File: src/rtl/npu_sequencer.sv
// npu_sequencer: loads config and input words from a block ROM into the NPU
// FIFOs, then drains the result FIFO while keeping a running checksum.
// Every FIFO wait is bounded by TIMEOUT. A timeout sets the sticky error flag
// and still finishes through FIN, so done always pulses.
module npu_sequencer #(
    parameter int ADDR_W    = 11,
    parameter int CFG_WORDS = 312,
    parameter int IN_WORDS  = 4,
    parameter int OUT_WORDS = 4,
    parameter int TIMEOUT   = 4096
) (
    input  logic              CLK,
    input  logic              RST,
    input  logic              start,
    output logic [ADDR_W-1:0] rom_addr,
    input  logic [31:0]       rom_data,
    output logic [25:0]       cfg_data,
    output logic              cfg_wr_en,
    input  logic              cfg_full,
    output logic [31:0]       in_data,
    output logic              in_wr_en,
    input  logic              in_full,
    output logic              out_rd_en,
    input  logic [31:0]       out_data,
    input  logic              out_empty,
    output logic [31:0]       result_data,
    output logic              result_valid,
    output logic [31:0]       checksum,
    output logic              busy,
    output logic              done,
    output logic              error
);
    localparam int MAXW   = (CFG_WORDS > IN_WORDS)
                          ? ((CFG_WORDS > OUT_WORDS) ? CFG_WORDS : OUT_WORDS)
                          : ((IN_WORDS  > OUT_WORDS) ? IN_WORDS  : OUT_WORDS);
    localparam int CNT_W  = $clog2(MAXW + 1);
    localparam int WAIT_W = $clog2(TIMEOUT + 1);
    localparam logic [CNT_W-1:0]  CFG_LAST  = CNT_W'(CFG_WORDS - 1);
    localparam logic [CNT_W-1:0]  IN_LAST   = CNT_W'(IN_WORDS - 1);
    localparam logic [CNT_W-1:0]  OUT_LAST  = CNT_W'(OUT_WORDS - 1);
    localparam logic [WAIT_W-1:0] WAIT_LAST = WAIT_W'(TIMEOUT - 1);

    typedef enum logic [3:0] {
        S_IDLE, S_CFG_FETCH, S_CFG_WRITE, S_IN_FETCH, S_IN_WRITE,
        S_DRAIN, S_RD, S_CAP, S_FIN
    } state_t;

    state_t              state_q, state_d;
    logic [ADDR_W-1:0]   rom_addr_q, rom_addr_d;
    logic [CNT_W-1:0]    cnt_q, cnt_d;
    logic [WAIT_W-1:0]   wait_q, wait_d;
    logic [25:0]         cfg_data_q, cfg_data_d;
    logic                cfg_wr_en_q, cfg_wr_en_d;
    logic [31:0]         in_data_q, in_data_d;
    logic                in_wr_en_q, in_wr_en_d;
    logic                out_rd_en_q, out_rd_en_d;
    logic [31:0]         result_data_q, result_data_d;
    logic                result_valid_q, result_valid_d;
    logic [31:0]         checksum_q, checksum_d;
    logic                busy_q, busy_d;
    logic                done_q, done_d;
    logic                error_q, error_d;
    logic                timed_out;

    // The current wait cycle is the last one allowed before giving up.
    assign timed_out = (wait_q == WAIT_LAST);

    // Next-state and registered-output logic. Pulses default low, and the wait
    // counter restarts from zero unless the FSM stays in a stalled state.
    always_comb begin
        state_d        = state_q;
        rom_addr_d     = rom_addr_q;
        cnt_d          = cnt_q;
        wait_d         = '0;
        cfg_data_d     = cfg_data_q;
        cfg_wr_en_d    = 1'b0;
        in_data_d      = in_data_q;
        in_wr_en_d     = 1'b0;
        result_data_d  = result_data_q;
        result_valid_d = 1'b0;
        checksum_d     = checksum_q;
        done_d         = 1'b0;
        error_d        = error_q;
        unique case (state_q)
            S_IDLE: begin
                if (start) begin
                    state_d    = S_CFG_FETCH;
                    rom_addr_d = '0;
                    cnt_d      = '0;
                    checksum_d = '0;
                    error_d    = 1'b0;
                end
            end
            S_CFG_FETCH: state_d = S_CFG_WRITE;
            S_CFG_WRITE: begin
                if (!cfg_full) begin
                    cfg_data_d  = rom_data[25:0];
                    cfg_wr_en_d = 1'b1;
                    rom_addr_d  = rom_addr_q + ADDR_W'(1);
                    if (cnt_q == CFG_LAST) begin
                        cnt_d   = '0;
                        state_d = S_IN_FETCH;
                    end else begin
                        cnt_d   = cnt_q + CNT_W'(1);
                        state_d = S_CFG_FETCH;
                    end
                end else if (timed_out) begin
                    error_d = 1'b1;
                    state_d = S_FIN;
                end else begin
                    wait_d = wait_q + WAIT_W'(1);
                end
            end
            S_IN_FETCH: state_d = S_IN_WRITE;
            S_IN_WRITE: begin
                if (!in_full) begin
                    in_data_d  = rom_data;
                    in_wr_en_d = 1'b1;
                    rom_addr_d = rom_addr_q + ADDR_W'(1);
                    if (cnt_q == IN_LAST) begin
                        cnt_d   = '0;
                        state_d = S_DRAIN;
                    end else begin
                        cnt_d   = cnt_q + CNT_W'(1);
                        state_d = S_IN_FETCH;
                    end
                end else if (timed_out) begin
                    error_d = 1'b1;
                    state_d = S_FIN;
                end else begin
                    wait_d = wait_q + WAIT_W'(1);
                end
            end
            S_DRAIN: begin
                if (!out_empty) begin
                    state_d = S_RD;
                end else if (timed_out) begin
                    error_d = 1'b1;
                    state_d = S_FIN;
                end else begin
                    wait_d = wait_q + WAIT_W'(1);
                end
            end
            S_RD: state_d = S_CAP;
            S_CAP: begin
                result_data_d  = out_data;
                result_valid_d = 1'b1;
                checksum_d     = checksum_q + out_data;
                if (cnt_q == OUT_LAST) begin
                    cnt_d   = '0;
                    state_d = S_FIN;
                end else begin
                    cnt_d   = cnt_q + CNT_W'(1);
                    state_d = S_DRAIN;
                end
            end
            S_FIN: begin
                done_d  = 1'b1;
                state_d = S_IDLE;
            end
            default: state_d = S_IDLE;
        endcase
    end

    // These flags are registered copies of the next state, so they line up with
    // the state they describe.
    always_comb begin
        out_rd_en_d = (state_d == S_RD);
        busy_d      = (state_d != S_IDLE);
    end

    // State and output registers. Reset is synchronous and drops any pulse
    // that is in flight.
    always_ff @(posedge CLK) begin
        if (RST) begin
            state_q        <= S_IDLE;
            rom_addr_q     <= '0;
            cnt_q          <= '0;
            wait_q         <= '0;
            cfg_data_q     <= '0;
            cfg_wr_en_q    <= 1'b0;
            in_data_q      <= '0;
            in_wr_en_q     <= 1'b0;
            out_rd_en_q    <= 1'b0;
            result_data_q  <= '0;
            result_valid_q <= 1'b0;
            checksum_q     <= '0;
            busy_q         <= 1'b0;
            done_q         <= 1'b0;
            error_q        <= 1'b0;
        end else begin
            state_q        <= state_d;
            rom_addr_q     <= rom_addr_d;
            cnt_q          <= cnt_d;
            wait_q         <= wait_d;
            cfg_data_q     <= cfg_data_d;
            cfg_wr_en_q    <= cfg_wr_en_d;
            in_data_q      <= in_data_d;
            in_wr_en_q     <= in_wr_en_d;
            out_rd_en_q    <= out_rd_en_d;
            result_data_q  <= result_data_d;
            result_valid_q <= result_valid_d;
            checksum_q     <= checksum_d;
            busy_q         <= busy_d;
            done_q         <= done_d;
            error_q        <= error_d;
        end
    end

    assign rom_addr     = rom_addr_q;
    assign cfg_data     = cfg_data_q;
    assign cfg_wr_en    = cfg_wr_en_q;
    assign in_data      = in_data_q;
    assign in_wr_en     = in_wr_en_q;
    assign out_rd_en    = out_rd_en_q;
    assign result_data  = result_data_q;
    assign result_valid = result_valid_q;
    assign checksum     = checksum_q;
    assign busy         = busy_q;
    assign done         = done_q;
    assign error        = error_q;
endmodule

File: config.mk
export PLATFORM = ihp-sg13g2
export DESIGN_NAME = npu_sequencer
export DESIGN_NICKNAME = d
export VERILOG_FILES = /design/src/rtl/npu_sequencer.sv
export SDC_FILE = /design/constraint.sdc
export NUM_CORES = 1
export LEC_CHECK = 0
export ABC_AREA = 1
export BUFFER_PORTS_ARGS = -buffer_cell sg13g2_buf_2
export CORE_ASPECT_RATIO = 0.75
export CORE_UTILIZATION = 60
export CTS_BUF_LIST = sg13g2_buf_4
export DETAILED_ROUTE_END_ITERATION = 10
export GPL_TIMING_DRIVEN = 0
export PLACE_DENSITY_LB_ADDON = 0.2
export RECOVER_POWER = 50
export SLEW_MARGIN = 20
export SYNTH_ARGS = -nofsm -noshare
export SYNTH_HDL_FRONTEND = slang
export SYNTH_SLANG_ARGS = --single-unit
File: constraint.sdc
create_clock -name CLK -period 3.8 [get_ports CLK]
set_input_delay 0.76 -clock CLK [delete_from_list [all_inputs] [get_ports CLK]]
set_output_delay 0.76 -clock CLK [all_outputs]
set_load 0.05 [all_outputs]
==> results of run 1 <==
[critical path, delay by kind of cell]
family | cells | cell delay (ns)
AND/OR/NAND/NOR | 34 | 2.07
AO/OA/AOI/OAI | 2 | 0.30
buffers and inverters | 1 | 0.07
[routing by layer]
layer   up-vias  global-route usage  part of all wire
Metal5        -                   0           0.00042
Metal4        4            0.001351             0.036
Metal3      228              0.2102              0.47
Metal2     3700              0.2867              0.49
Metal1     4404                   -                 -
[sequential cells by signal, summed over array words and instances, names as in the netlist]
register,count
checksum,32
in_data,32
result_data,32
cfg_data,26
wait_q,13
rom_addr,11
cnt_q,9
state_q,4
busy,1
cfg_wr_en,1
done,1
error,1
in_wr_en,1
out_rd_en,1
result_valid,1
[final cells by class]
type	instances	area [µm²]
fillers	1244	5801
clock buffers	49	711.2
flip-flops and latches	166	8132
multi-input cells	676	5962
repair buffers	254	1970
plain buffers	48	357.4
tie cells	166	1205
clock inverters	6	32.66
inverters	202	1107
[Yosys cell counts]
master    count
nand2b_2      8
and2_1        4
nor4_1        6
buf_4         1
buf_2         3
nor2_1      115
a21oi_2       2
a21o_1        1
nand3_1      17
nand2_2      43
a21oi_1     190
tiehi         1
xor2_1        4
nand3b_1      4
inv_1       200
dfrbpq_1    166
nand4_1       2
nor2b_1       7
nor3_1       33
buf_1        44
a22oi_1       3
nand2_1     103
xnor2_1       4
nand2b_1      2
inv_4         1
o21ai_1     125
nor2b_2       1
inv_2         1
a221oi_1      2
[power by group through the flow]
stage	combinational, mW	sequential, mW	clock [mW]
detailed placement	0.209	2.42	0
finish	0.212	2.39	0.916
floorplan	0.101	2.44	0
global route	0.236	2.38	1.00
global placement	0.196	2.42	0
CTS	0.210	2.39	0.919
[worst min path at each step]
stage	startpoint	end	slack, ns	cells past startpoint
global placement	wait_q[0]	wait_q[0]	0.26	1
finish	wait_q[0]	wait_q[0]	0.27	1
global route	wait_q[0]	wait_q[0]	0.29	1
floorplan	wait_q[0]	wait_q[0]	0.25	1
CTS	wait_q[0]	wait_q[0]	0.27	1
detailed placement	wait_q[0]	wait_q[0]	0.26	1
[cell families after synthesis]
kind of cell           Yosys count  share of synthesized area
AO/OA/AOI/OAI                  323                     0.1901
XOR/XNOR                         8                   0.007457
buffers and inverters          250                    0.09426
flip-flops                     166                     0.5222
other                            1                  0.0004660
AND/OR/NAND/NOR                345                     0.1855
[stage by stage]
step                power, mW  utilization
floorplan               2.540            -
global placement        2.611       0.7381
detailed placement      2.625       0.7513
CTS                     3.516       0.7807
global route            3.624       0.7705
finish                  3.515       0.7705
==> results.json, run 1 <==
{
  "outcome": "finished, violations left",
  "failed_checks": "max-fanout violations",
  "synth_cell_type_count": 29,
  "worstSetupEndpoint": "checksum[31]",
  "start_util": 0.6161,
  "routed_wire_length_per_instance_um": 22.70,
  "dpl_cell_area_um2": 18990,
  "timing.setup.tns_ns": 0,
  "grt_setup_unrepaired": "false",
  "post-route-drc-count": 0,
  "clkSlewWorstSetupHoldPaths_ns": 0.04,
  "detailroute.via_count": 8336,
  "synth_area_um2": 15570,
  "first_pass_grt_wire_length_um": 55590,
  "layout.cells.most_common_list": "230 x buf_1, 206 x inv_1, 190 x a21oi_1",
  "pre_cts_ws_ns": 0.5859,
  "totalWireLength_um": 35580,
  "finalClockSkew_ns": 0.01032,
  "setup-violations-final": 0,
  "layout-drive-gt1-share": 0.1123,
  "port_buffers": 208,
  "cts_made_buffers": 49,
  "timing.critical_path.mode_cell": "nand2_2",
  "worst_ep_arrival_time_ns": 3.19,
  "achievable-frequency_mhz": 342.2,
  "dr_wl_metal4_um": 1275,
  "synth_area_leaders": "dfrbpq_1 52%, a21oi_1 11%, o21ai_1 7.3%, inv_1 7.0%, nor2_1 5.4%",
  "floorplan.rows": 36,
  "classification_of_the_worst_slack_hold_path": "flop to flop",
  "floorplan.die.width_um": 221.0,
  "ys_seq_elements": 166,
  "r2r.worst_path.cells": 36,
  "total_length_of_routed_metal3_wires_um": 16710,
  "detailedPlacementHpwl_um": 29260,
  "power.switching_mw": 0.5995,
  "synthesis.instances": 1093,
  "synth.yosys.seq_area_share": 0.5222,
  "worst-endpoint-required_ns": 4.07,
  "drt-metal2-wl_um": 17580,
  "nWellTaps": 0,
  "sw_frac_of_total": 0.1706,
  "post_synth.cell_area_avg_um2": 14.25,
  "crit_path_start_kind": "primary input",
  "crit-reg2reg-capture": "checksum[31]",
  "floorplan.die_area_um2": 38570,
  "grt_start_max_net_pins": 17,
  "cell_area_after_layout_um2": 19480,
  "critical_path_class": "primary input to flop",
  "power_per_cell_area_nw_per_um2": 180.5,
  "grt_pass1_vias": 8486,
  "r2r_slack_ns": 1.09,
  "reg2reg_from": "checksum[0]",
  "synth.top_cell.area_share": 0.5222,
  "pin_count": 210,
  "cell_internal_power_mw": 2.915,
  "drtAntennaViolNets": 0,
  "min_period_over_period": 0.7690,
  "cts_sinks": 166,
  "groute.usage.overall": 0.1229,
  "post-cts-setup-buffer-count": 0,
  "irDropWorstVdd_mv": 2.291,
  "antenna_cells": 0,
  "final-hold-violation-count": 0,
  "worstMarginPinSlew_ns": 0.4141,
  "post_cts.resized_instances": 0,
  "num-nets-final": 1633,
  "crit_path_top_delay_cell": "o21ai_1",
  "p_seq_frac": 0.679,
  "share_clk_of_total_power": 0.261,
  "drt_pre_antenna_iters": 5,
  "layout.cells.non_filler": 1567,
  "clk_path_buf_depth": 3,
  "synth_warnings": 1,
  "critical_path.startpoint": "out_data[0]",
  "clockRootBuffer": "buf_4",
  "drt_iter0_markers": 458,
  "clk_latency_ns": 0.39,
  "die_height_um": 174.5,
  "core_footprint_um2": 25280,
  "clock_tree.htree_level_count": 5,
  "post_cts_hold_buffer_count": 0,
  "layout.cells.most_common": "buf_1",
  "netlist.top_cell.by_area": "dfrbpq_1",
  "globalplace.congestion": 0.4993,
  "antenna_found_initial": 0,
  "detailed_route_vias_per_instance": 5.320,
  "area_growth_syn_to_layout_pct": 25.07,
  "combPwrFrac": 0.060,
  "critical-path-max-stage-delay_ns": 0.23,
  "global_route.overflow_total": 0,
  "power_leakage_nw": 438.1,
  "max_cap_violations": 0,
  "cts_tree": "built",
  "cp-end-kind": "flop",
  "max_slew_margin": 0.8348,
  "timing.hold.ws_ns": 0.2721,
  "worst_slack_ns": 0.8777,
  "path_max_fanout": 4,
  "place_inst": 1512,
  "pins_over_their_fanout_limit": 1,
  "report.final.slew_viol_count": 0,
  "min_period_ns": 2.922
}
No activity file was read; power rests on OpenSTA's default activity.
==> run 2, diff against run 1 <==
--- a/config.mk
+++ b/config.mk
@@ -8,7 +8,7 @@
 export ABC_AREA = 1
 export BUFFER_PORTS_ARGS = -buffer_cell sg13g2_buf_2
 export CORE_ASPECT_RATIO = 0.75
-export CORE_UTILIZATION = 60
+export CORE_UTILIZATION = 56
 export CTS_BUF_LIST = sg13g2_buf_4
 export DETAILED_ROUTE_END_ITERATION = 10
 export GPL_TIMING_DRIVEN = 0
==> constraint.sdc (replaced) <==
create_clock -name CLK -period 2.75 [get_ports CLK]
set_input_delay 0.55 -clock CLK [delete_from_list [all_inputs] [get_ports CLK]]
set_output_delay 0.55 -clock CLK [all_outputs]
set_load 0.05 [all_outputs]
==> run 2 against run 1 <==
  * Die area increased by 5.8%
  * Non-clock buffer count is 7 higher
  * Combinational power grew 39%
  * Register-to-register slack worse by 0.82 ns
  * First-iteration DRC count grew 2.2%
  * Sequential power is 38% higher
  * Clock skew rose by 0.0048 ns
  * The run still ends with max-fanout violations unresolved
  * Total power rose by 38%
  * Global-route usage down 0.63 points
  * Final area grew 0.29%
==> results.json, run 2 (synthesis results as in run 1) <==
{
  "outcome": "finished, violations left",
  "failed_checks": "max-fanout violations",
  "pins_over_their_fanout_limit": 1,
  "cts_tree": "built",
  "drt_iter0_markers": 468,
  "die_height_um": 179.4,
  "worstMarginPinSlew_ns": 0.3879,
  "floorplan.die.width_um": 227.6,
  "globalplace.congestion": 0.4996,
  "setup-violations-final": 0,
  "area_growth_syn_to_layout_pct": 25.43,
  "clockRootBuffer": "buf_4",
  "groute.usage.overall": 0.1166,
  "critical_path_class": "primary input to flop",
  "classification_of_the_worst_slack_hold_path": "flop to flop",
  "antenna_found_initial": 0,
  "timing.hold.ws_ns": 0.2684,
  "r2r_slack_ns": 0.27,
  "worstSetupEndpoint": "checksum[31]",
  "global_route.overflow_total": 0,
  "detailed_route_vias_per_instance": 5.309,
  "crit_path_start_kind": "primary input",
  "report.final.slew_viol_count": 0,
  "timing.setup.tns_ns": 0,
  "grt_start_max_net_pins": 17,
  "clkSlewWorstSetupHoldPaths_ns": 0.04,
  "drt_pre_antenna_iters": 4,
  "layout.cells.most_common": "buf_1",
  "globalRoute.busiestLayer": "Metal2",
  "drt-metal2-wl_um": 17790,
  "layout.cells.non_filler": 1574,
  "place_inst": 1512,
  "holdPathStages": 1,
  "layout-drive-gt1-share": 0.1131,
  "r2r.worst_path.cells": 36,
  "min_period_over_period": 0.9081,
  "reg2reg_from": "checksum[0]",
  "max_cap_violations": 0,
  "cts_made_buffers": 49,
  "totalWireLength_um": 35940,
  "clk_path_buf_depth": 3,
  "achievable-frequency_mhz": 400.4,
  "floorplan.rows": 37,
  "post-route-drc-count": 0,
  "routed_wire_length_per_instance_um": 22.83,
  "detailedPlacementHpwl_um": 29280,
  "floorplan.die_area_um2": 40830,
  "cell_area_after_layout_um2": 19530,
  "path_max_fanout": 3,
  "critical_path.startpoint": "out_data[0]",
  "irDropWorstVdd_mv": 5.764,
  "worst_slack_ns": 0.2527,
  "worst_ep_arrival_time_ns": 2.77,
  "nWellTaps": 0,
  "start_util": 0.5799,
  "cts_sinks": 166,
  "finalClockSkew_ns": 0.01508,
  "grt_util_metal4": 0.003846,
  "critical-path-max-stage-delay_ns": 0.14,
  "layout.cells.most_common_list": "238 x buf_1, 206 x inv_1, 190 x a21oi_1",
  "first_pass_grt_wire_length_um": 54930,
  "core_footprint_um2": 26850,
  "pin_count": 210,
  "cp-end-kind": "flop",
  "max_slew_margin": 0.8453,
  "timing.critical_path.mode_cell": "nand2_2",
  "power_per_cell_area_nw_per_um2": 249.0,
  "port_buffers": 208,
  "dr_wl_metal4_um": 1208,
  "post_cts_hold_buffer_count": 0,
  "min_period_ns": 2.497,
  "clock_tree.htree_level_count": 5,
  "dpl_cell_area_um2": 18990,
  "crit-reg2reg-capture": "checksum[31]",
  "grt_use_metal2": 0.2695,
  "metal3_resource_use_gr": 0.2006,
  "pre_cts_ws_ns": -0.2212,
  "drtAntennaViolNets": 0,
  "worst-endpoint-required_ns": 3.02,
  "utilization": 0.7274,
  "grt_setup_unrepaired": "false",
  "antenna_cells": 0,
  "clk_latency_ns": 0.40,
  "grt_pass1_vias": 8359,
  "total_length_of_routed_metal3_wires_um": 16850,
  "crit_path_top_delay_cell": "o21ai_1",
  "detailroute.via_count": 8357,
  "post-layout-total-power_mw": 4.863,
  "power_leakage_nw": 532.0,
  "final-hold-violation-count": 0,
  "num-nets-final": 1640
}
## run 2: cell count changes in the layout (fill, tap and decap cells not counted)
cell	change
nand2_1	-1
nand2_2	+1
buf_2	-1
dfrbpq_1	-2
dfrbpq_2	+2
buf_1	+8
## run 2: how the worst min path moves through the flow
stage	startpoint	end	slack (ns)
floorplan	wait_q[0]	wait_q[0]	0.25
global placement	wait_q[0]	wait_q[0]	0.26
detailed placement	wait_q[0]	wait_q[0]	0.26
CTS	wait_q[0]	wait_q[0]	0.27
global route	cfg_full	cfg_wr_en	0.26
finish	wait_q[0]	wait_q[0]	0.27
## run 2: critical path, delay by kind of cell
family                 cells  cell delay (ns)
AOI/OAI and AO/OA          2             0.21
buffers and inverters      1             0.07
and+or+nand+nor           34             1.98
## run 2: cell type report
| cell class | instances | area [µm²] |
|---|---|---|
| Multi-Input combinational cell | 676 | 5966 |
| Fill cell | 1369 | 7319 |
| Clock inverter | 6 | 32.66 |
| Clock buffer | 49 | 711.2 |
| Sequential cell | 166 | 8136 |
| Timing Repair Buffer | 261 | 2018 |
| Inverter | 202 | 1107 |
| Tie cell | 166 | 1205 |
| Buffer | 48 | 359.3 |
## run 2: per-layer routing
metal | up-vias | share of wire
Metal1 | 4425 | -
Metal2 | 3717 | 0.50
Metal3 | 207 | 0.47
Metal4 | 8 | 0.034
Metal5 | - | 0.0024
## run 2: where the power goes
| part | switching [mW] | total [mW] | internal (mW) |
|---|---|---|---|
| Clock | 0.613 | 1.27 | 0.658 |
| Sequential | 0.00845 | 3.30 | 3.29 |
| Combinational | 0.213 | 0.294 | 0.0813 |
## run 2: repair_timing
item | in CTS | in global routing
setup endpoints to repair | 0 | 3
resized for setup | 0 | 2
setup buffers | 0 | 7
